**src/rtl/fifo_put_ctrl.sv**
```systemverilog
// Put-side controller for the mixed-clock FIFO: rotates a one-hot put token over
// the register-cell ring and accepts a word only while the ring is not full.
module fifo_put_ctrl #(
    parameter int N_CELLS = 4,
    parameter int N_BITS  = 32,
    parameter int CNT_W   = 16
) (
    input  logic               clk,
    input  logic               rst_n,
    input  logic               req_put,
    input  logic [N_BITS-1:0]  data_in,
    output logic               put_ack,
    input  logic [N_CELLS-1:0] cell_full,
    output logic [N_CELLS-1:0] enable_put,
    output logic [N_BITS-1:0]  data_put,
    output logic               full,
    output logic               err_ovf,
    output logic [CNT_W-1:0]   put_cnt
);

    localparam logic [N_CELLS-1:0] TOK_RST = {{(N_CELLS-1){1'b0}}, 1'b1};
    localparam logic [CNT_W-1:0]   CNT_ONE = {{(CNT_W-1){1'b0}}, 1'b1};

    // Rotate left by one cell position around the ring.
    function automatic logic [N_CELLS-1:0] rotl1(input logic [N_CELLS-1:0] v);
        return {v[N_CELLS-2:0], v[N_CELLS-1]};
    endfunction

    logic [N_CELLS-1:0] tok_r;
    logic               full_r;
    logic               err_ovf_r;
    logic [CNT_W-1:0]   put_cnt_r;

    logic               accept_s;
    logic [N_CELLS-1:0] enable_s;
    logic [N_CELLS-1:0] eff_s;
    logic [N_CELLS-1:0] tok_nxt_s;
    logic               full_nxt_s;
    logic               ovf_nxt_s;
    logic [CNT_W-1:0]   cnt_nxt_s;

    // Accept decision, next token and the conservative two-cell full lookahead.
    always_comb begin
        accept_s   = 1'b0;
        enable_s   = '0;
        eff_s      = '0;
        tok_nxt_s  = tok_r;
        full_nxt_s = 1'b0;
        ovf_nxt_s  = err_ovf_r;
        cnt_nxt_s  = put_cnt_r;

        accept_s = req_put & ~full_r;
        enable_s = tok_r & {N_CELLS{accept_s}};
        // A cell being written this cycle counts as occupied next cycle.
        eff_s    = cell_full | enable_s;

        if (accept_s) begin
            tok_nxt_s = rotl1(tok_r);
            cnt_nxt_s = put_cnt_r + CNT_ONE;
        end else begin
            tok_nxt_s = tok_r;
            cnt_nxt_s = put_cnt_r;
        end

        // Full when either the next token cell or the one after it is occupied.
        full_nxt_s = |(eff_s & (tok_nxt_s | rotl1(tok_nxt_s)));

        if (req_put && full_r) begin
            ovf_nxt_s = 1'b1;
        end else begin
            ovf_nxt_s = err_ovf_r;
        end
    end

    // State registers; reset returns the token to cell 0 and clears status.
    always_ff @(posedge clk or negedge rst_n) begin
        if (!rst_n) begin
            tok_r     <= TOK_RST;
            full_r    <= 1'b0;
            err_ovf_r <= 1'b0;
            put_cnt_r <= '0;
        end else begin
            tok_r     <= tok_nxt_s;
            full_r    <= full_nxt_s;
            err_ovf_r <= ovf_nxt_s;
            put_cnt_r <= cnt_nxt_s;
        end
    end

    assign put_ack    = accept_s;
    assign enable_put = enable_s;
    assign data_put   = data_in;
    assign full       = full_r;
    assign err_ovf    = err_ovf_r;
    assign put_cnt    = put_cnt_r;

endmodule

```
**config.mk**
```make
export PLATFORM = ihp-sg13g2
export DESIGN_NAME = fifo_put_ctrl
export DESIGN_NICKNAME = d
export VERILOG_FILES = /design/src/rtl/fifo_put_ctrl.sv
export SDC_FILE = /design/constraint.sdc
export NUM_CORES = 1
export LEC_CHECK = 0
export ABC_CLOCK_PERIOD_IN_PS = 1300
export BUFFER_PORTS_ARGS = -buffer_cell sg13g2_buf_2
export CORE_MARGIN = 17
export CORE_UTILIZATION = 40
export CTS_BUF_LIST = sg13g2_buf_2
export DETAILED_ROUTE_END_ITERATION = 6
export PLACE_DENSITY = 0.77
export SETUP_SLACK_MARGIN = 0.02
export SLEW_MARGIN = 20
export SYNTH_ARGS = -nofsm -noshare
export SYNTH_HDL_FRONTEND = slang
export SYNTH_SLANG_ARGS = --single-unit
```
**constraint.sdc**
```tcl
create_clock -name clk -period 1.3 [get_ports clk]
set_input_delay 0.13 -clock clk [delete_from_list [all_inputs] [get_ports clk]]
set_output_delay 0.13 -clock clk [all_outputs]
set_load 0.03 [all_outputs]
```
# Yosys cells after proc, flatten, opt, wreduce, memory -nomap -nowiden
# Index checks and enable logic that the tools add are counted.
# word_totals
ramBits	0
romBits	0
latch_bits	0
input_bits	39
n_memories	0
reg_bits	22
# classes
n_mux	1
n_eq_ne	0
n_reduce_logical	2
bitwise_logic	6
div	0
mul	0
shifts	0
order_cmp	0
n_addsub	1
# ops
operator	n
16-bit by 1-bit adder with 16-bit output (second input constant)	1
4-bit AND	2
4-bit OR	2
4-bit two-way mux	1
4-bit OR reduction	1
1-bit AND	1
1-bit logical AND	1
1-bit NOT	1

# Logic depth before layout (Yosys ltp)
# Gate-level depths: netlist of the first run.
# logic_depth
depth_word	6
depth_mapped	6

# Least setup slack after synthesis of the first run
# OpenSTA, ideal clock, no wires.
# synth_path
kind	register to register
from	register full_r, in the netlist full
to	register put_cnt_r[11], in the netlist put_cnt[11]
required_time_ns	1.174
period_less_slack_ns	1.122
setup_time_ns	0.126
t_arrival_ns	0.996
path_stages_with_launch	7
setup_slack_ns	0.178
cell_sequence	dfrbpq_1 -> nand2b_2 -> inv_4 -> and4_1 -> buf_8 -> nand4_1 -> xnor2_1
# synth_via
elab_chain_cells	2
# synth_rtl
element	line_no	text
start, declared	30	logic full_r;
start signal, assigned	84	full_r <= full_nxt_s;
1-bit NOT	52	accept_s = req_put & ~full_r;
1-bit AND	52	
named net put_ack	12	output logic put_ack,
end signal, assigned	86	put_cnt_r <= cnt_nxt_s;
end, declared	32	logic [CNT_W-1:0] put_cnt_r;
# The timed path passes the listed nets, and every way through them passes these cells.
# A chain may end at the register's enable or synchronous reset.

# Final worst setup path of the first run
# layout_path
from	register full_r, in the netlist full
to	output port enable_put[2]
# layout_via
elab_chain_cells	3
# layout_rtl
element	line_no	text
1-bit NOT	52	
1-bit AND	52	
4-bit AND	53	enable_s = tok_r & {N_CELLS{accept_s}};
end, declared	14	output logic [N_CELLS-1:0] enable_put,
# No other way between the ends.

==> flow_metrics.tcl, run 1 <==
set metrics [dict create \
    ys_warn_count 1 \
    ant_nets 0 \
    port_buffers 29 \
    power.internal_mw 1.37 \
    clock-sinks 22 \
    yosys.area.top_type "dfrbpq_1" \
    metal4WireLength_um 129 \
    cp_num_buf_inv 2 \
    drt_first_iter_violations 44 \
    max_stage_delay_ns 0.20 \
    wl_metal2_um 1730 \
    hpwl_um 2690 \
    drv_fanout 0 \
    cp-end-kind "output pin" \
    drt_pre_antenna_iters 4 \
    grt_overflow_total 0 \
    vias 824 \
    timing.reg2reg.setup_slack_ns 0.20 \
    timing.setup.tns_ns 0 \
    power.switching_uw 492 \
    top_layer "Metal5" \
    slew_violations 0 \
    die_w_um 106 \
    power_mw 1.86 \
    routedWlPerCell_um 24.8 \
    reg2reg_from "full" \
    clk_pin_slew_ns 0.06 \
    grtUsageTotal 0.0435 \
    clockPowerShare 0.117 \
    grt_pass1_vias 879 \
    cts_setup_buffers 0 \
    powerDensity_mw_per_mm2 853 \
    slowest_stage "dfrbpq_1" \
    reg2reg_depth 5 \
    crit_required_ns 1.17 \
    crit_arrival_ns 1.01 \
    critPathLaunch "full" \
    setup_viol 0 \
    r2r_end "put_cnt[11]" \
    coreArea_mm2 0.00490 \
    n_antenna_cell 0 \
    cp_top_family "buffers and inverters" \
    n_tap_cell 0 \
    sw_frac_of_total 0.265 \
    gp_congestion 0.472 \
    cts_root_buf "buf_2" \
    p_leak_nw 179 \
    cts_max_level 2 \
    antenna_found_initial 0 \
    slew_headroom 0.896 \
    layout-drive-gt1-share 0.263 \
    synth-seq-area-share 0.515 \
    synthTopCellsByArea "dfrbpq_1 (52%), buf_1 (11%), xnor2_1 (8.3%)" \
    avgViaCountPerCell 6.01 \
    syn_inst 131 \
    finalCritPeriodShare 0.881 \
    finClkSkew_ns 0.00647 \
    period_minus_slack_ns 1.14 \
    hold_slack_ns 0.130 \
    p_seq_frac 0.645 \
    synth_top_area_frac 0.515 \
    boundaryPins 94 \
    tritoncts "done" \
    drc_errors 0 \
    rows 18 \
    cts_hold_buf 0 \
    die_h_um 106 \
    rsz0062_at_grt "false" \
    worstSkewPairLatency_ns 0.19 \
    critPathKind "flop to output pin" \
    postCtsResizedCells 0 \
    outcome "complete, no violations" \
    hold_violations 0 \
    critPathLaunchType "flop" \
    yosysUniqueCellTypes 19 \
    initial_core_util 0.427 \
    min_path_type "input port to flop" \
    cp_cell_sequence "nand2b_2 -> buf_1 -> nor2_1 -> buf_2" \
    syn-num-nets 170 \
    worstHoldStart "req_put" \
    ys_ff_latch 22 \
    finalNetCount 176 \
    synth.avg_cell_area_um2 16.0 \
    grt_max_degree 9 \
    max_clock_freq_mhz 874 \
    grt_pass1_wl_um 5390 \
    crit_fanout 8 \
    maxCapViolCount 0 \
    netlist_area_mm2 0.00209 \
    cp_num_cells 4 \
    cts_buffers 5 \
    worst_pin_slew_ns 0.260 \
    die_area_mm2 0.0113 \
    dr_wl_metal3_um 1530 \
    routed_wirelength_um 3400 \
    hold_depth 2 \
    p_comb_frac 0.239 \
    peakVddDrop_mv 5.46 \
    cts_buffer_depth 2 \
    endpoint "enable_put[2]" \
    synthToLayoutAreaGrowth_pct 4.08 \
]
## synthesized netlist by cell type
| cell | number |
|---|---|
| buf_1 | 33 |
| dfrbpq_1 | 22 |
| xnor2_1 | 12 |
| nor2_1 | 10 |
| inv_1 | 8 |
| nand2_1 | 8 |
| a22oi_1 | 6 |
| nand3_1 | 5 |
| o21ai_1 | 5 |
| a21o_1 | 4 |
| nand4_1 | 4 |
| xor2_1 | 4 |
| and2_1 | 3 |
| nor2b_1 | 2 |
| and4_1 | 1 |
| buf_8 | 1 |
| inv_4 | 1 |
| nand2b_2 | 1 |
| nor3_1 | 1 |
## area by class of cell
class / instances / area [um2]
Clock buffer: 5 / 45.4
Clock inverter: 2 / 10.9
Fill cell: 306 / 2720
Inverter: 9 / 54.4
Multi-Input combinational cell: 66 / 697
Sequential cell: 22 / 1080
Timing Repair Buffer: 33 / 292
## registers in the layout, indices dropped and copies added (netlist names)
name,flops
full,1
put_cnt,16
err_ovf,1
tok_r,4
## routing by layer
layer   GRT usage  vias to the layer above
Metal1          -                      424
Metal2      0.106                      356
Metal3     0.0677                       42
Metal4    0.00517                        2
Metal5          0                        -
## worst reg2reg max path: stages (launching register included)
cell and delay [ns]:
dfrbpq_1 0.20, nand2b_2 0.18, inv_4 0.06, and4_1 0.26, nand4_1 0.16, xnor2_1 0.12
## worst min-delay path by stage
stage	end	slack [ns]
after CTS	err_ovf	0.12
after floorplan	err_ovf	0.23
after global placement	data_put[18]	0.26
final	err_ovf	0.13
after detailed placement	data_put[18]	0.26
after global routing	err_ovf	0.1
## cell usage in the layout, fill, tap and decap left out
| master | count |
|---|---|
| nand4_1 | 4 |
| nand3_1 | 5 |
| and4_1 | 1 |
| nand2_1 | 8 |
| inv_1 | 10 |
| xnor2_1 | 12 |
| and2_1 | 3 |
| a22oi_1 | 6 |
| dfrbpq_1 | 22 |
| nor3_1 | 1 |
| buf_1 | 4 |
| nand2b_2 | 1 |
| buf_2 | 34 |
| o21ai_1 | 5 |
| xor2_1 | 4 |
| a21o_1 | 4 |
| nor2_1 | 10 |
| nor2b_1 | 2 |
| inv_4 | 1 |
## logic make-up after synthesis
kind of cell           count (synthesis)  share of synthesized area
buffers and inverters                 43                      0.152
AND/OR/NAND/NOR                       35                      0.145
flip-flops                            22                      0.515
XOR/XNOR                              16                      0.111
AO/OA/AOI/OAI                         15                     0.0771
## power groups by stage
stage               clock network (mW)  logic [mW]  registers (mW)
floorplan                            0       0.298            1.27
detailed placement                   0       0.446            1.22
CTS                              0.226       0.448            1.20
global placement                     0       0.438            1.21
finish                           0.217       0.443            1.20
global route                     0.258       0.487            1.21
## per-stage QoR
stage / utilization / area (um2) / setup slack [ns] / cells
final: 0.444 / 2180 / 0.155 / 137
after global routing: 0.444 / 2180 / 0.0487 / 137
after CTS: 0.444 / 2180 / 0.134 / 137
after detailed placement: 0.433 / 2120 / 0.217 / 130
after global placement: 0.433 / 2120 / 0.260 / 130
after floorplan: - / 2090 / 0.178 / 131
Note: power is estimated with default switching activity, not from simulation.
==> inputs of run 2 (changes only) <==
- CORE_MARGIN: 17 -> 35
- SLEW_MARGIN: 20 -> unset
==> flow_metrics.tcl, run 2 (synthesized netlist as in run 1, its figures left out) <==
set metrics [dict create \
    hpwl_um 3370 \
    clk_pin_slew_ns 0.06 \
    pre_cts_ws_ns 0.200 \
    worstSkewPairLatency_ns 0.20 \
    p_comb_frac 0.245 \
    rows 18 \
    power.internal_mw 1.37 \
    sw_frac_of_total 0.271 \
    largest_reg_flops 16 \
    final_common_cell "buf_2" \
    grt_overflow_total 0 \
    cts_buffers 5 \
    layout-drive-gt1-share 0.261 \
    final.setup.worst_slack_ns 0.151 \
    routedWlPerCell_um 30.0 \
    cts_setup_buffers 0 \
    routed_wirelength_um 4130 \
    crit_arrival_ns 1.02 \
    vias 830 \
    cp_cell_sequence "nand2b_2 -> buf_1 -> nor2_1 -> buf_2" \
    avgViaCountPerCell 6.01 \
    powerDensity_mw_per_mm2 858 \
    crit_required_ns 1.17 \
    reg2reg_from "full" \
    drc_errors 0 \
    grtUsageTotal 0.0287 \
    cts_max_level 2 \
    slew_violations 0 \
    ant_nets 0 \
    finalCritPeriodShare 0.884 \
    outcome "complete, no violations" \
    cts_hold_buf 0 \
    placed_cell_area_mm2 0.00213 \
    mostFrequentLayoutCells "buf_2 (34), dfrbpq_1 (22), xnor2_1 (12), inv_1 (10), nor2_1 (10)" \
    grt_pass1_wl_um 6080 \
    reg2reg_depth 5 \
    die_w_um 142 \
    slowest_stage "dfrbpq_1" \
    rsz0062_at_grt "false" \
    synthToLayoutAreaGrowth_pct 4.42 \
    metal4WireLength_um 97 \
    crit_fanout 8 \
    drv_fanout 0 \
    n_tap_cell 0 \
    antenna_found_initial 0 \
    period_minus_slack_ns 1.15 \
    max_stage_delay_ns 0.20 \
    die_h_um 142 \
    final_cells 138 \
    hold_violations 0 \
    grt_max_degree 9 \
    p_seq_frac 0.639 \
    drt_first_iter_violations 61 \
    clockPowerShare 0.116 \
    port_buffers 29 \
    peakVddDrop_mv 5.47 \
    setup_viol 0 \
    finClkSkew_ns 0.00520 \
    min_path_type "input port to asynchronous set/reset pin" \
    critPathKind "flop to output pin" \
    initial_core_util 0.427 \
    dp.cells 131 \
    maxCapViolCount 0 \
    finalNetCount 177 \
    dr_wl_metal3_um 1780 \
    cts_root_buf "buf_2" \
    timing.setup.tns_ns 0 \
    post-route-cell-area_mm2 0.00218 \
    drt_pre_antenna_iters 4 \
    boundaryPins 94 \
    coreArea_mm2 0.00490 \
    cp-end-kind "output pin" \
    grt_pass1_vias 873 \
    die_area_mm2 0.0203 \
    tritoncts "done" \
    power.switching_uw 508 \
    critPathLaunchType "flop" \
    timing.reg2reg.setup_slack_ns 0.18 \
    hold_slack_ns 0.109 \
    p_leak_nw 179 \
    clock-sinks 22 \
    gp_congestion 0.518 \
    wl_metal2_um 2250 \
    worst_pin_slew_ns 0.268 \
    n_antenna_cell 0 \
    slew_headroom 0.893 \
    r2r_end "put_cnt[11]" \
    cts_buffer_depth 2 \
    postCtsResizedCells 0 \
    max_clock_freq_mhz 870 \
]
run 2: cell count changes in the layout (fill, tap and decap cells not counted), sizes merged:
cell | before | now
buf | 38 | 39
run 2: metal layers:
layer   GRT usage  vias to the layer above  part of all wire
Metal3     0.0436                       27              0.43
Metal1          -                      424                 -
Metal2     0.0724                      379              0.55
Metal4    0.00201                        0             0.023
Metal5          0                        -                 0
run 2: stage by stage:
step | total power, mW | utilization
final | 1.87 | 0.446
after global routing | 1.96 | 0.446
after CTS | 1.89 | 0.446
after detailed placement | 1.68 | 0.434
after global placement | 1.66 | 0.434
after floorplan | 1.57 | -
run 2: area by class of cell:
cell class / count / area, um2
inverters: 9 / 54.4
flip-flops and latches: 22 / 1080
repair buffers: 34 / 299
clock inverters: 2 / 10.9
clock buffers: 5 / 45.4
multi-input cells: 66 / 697
fillers: 304 / 2710
run 2: power by group through the flow:
stage / Sequential [mW] / Combinational, mW / Clock, mW
detailed placement: 1.21 / 0.466 / 0
global route: 1.21 / 0.508 / 0.246
floorplan: 1.27 / 0.298 / 0
global placement: 1.21 / 0.451 / 0
finish: 1.20 / 0.459 / 0.217
CTS: 1.20 / 0.469 / 0.226
run 2: worst max-delay path by stage:
stage               slack, ns             to  depth (start not counted)  startpoint
finish                   0.15  enable_put[2]                          4        full
global route             0.06  enable_put[2]                          4        full
CTS                      0.13  enable_put[2]                          4        full
detailed placement       0.20    put_cnt[11]                          5        full
global placement         0.26    put_cnt[11]                          5        full
floorplan                0.18    put_cnt[11]                          6        full
run 2: worst max-delay path: cells and delay by family, from the launching register on:
family	cells	cell delay, ns
buf+inv	2	0.32
flops	1	0.20
simple gates	2	0.31
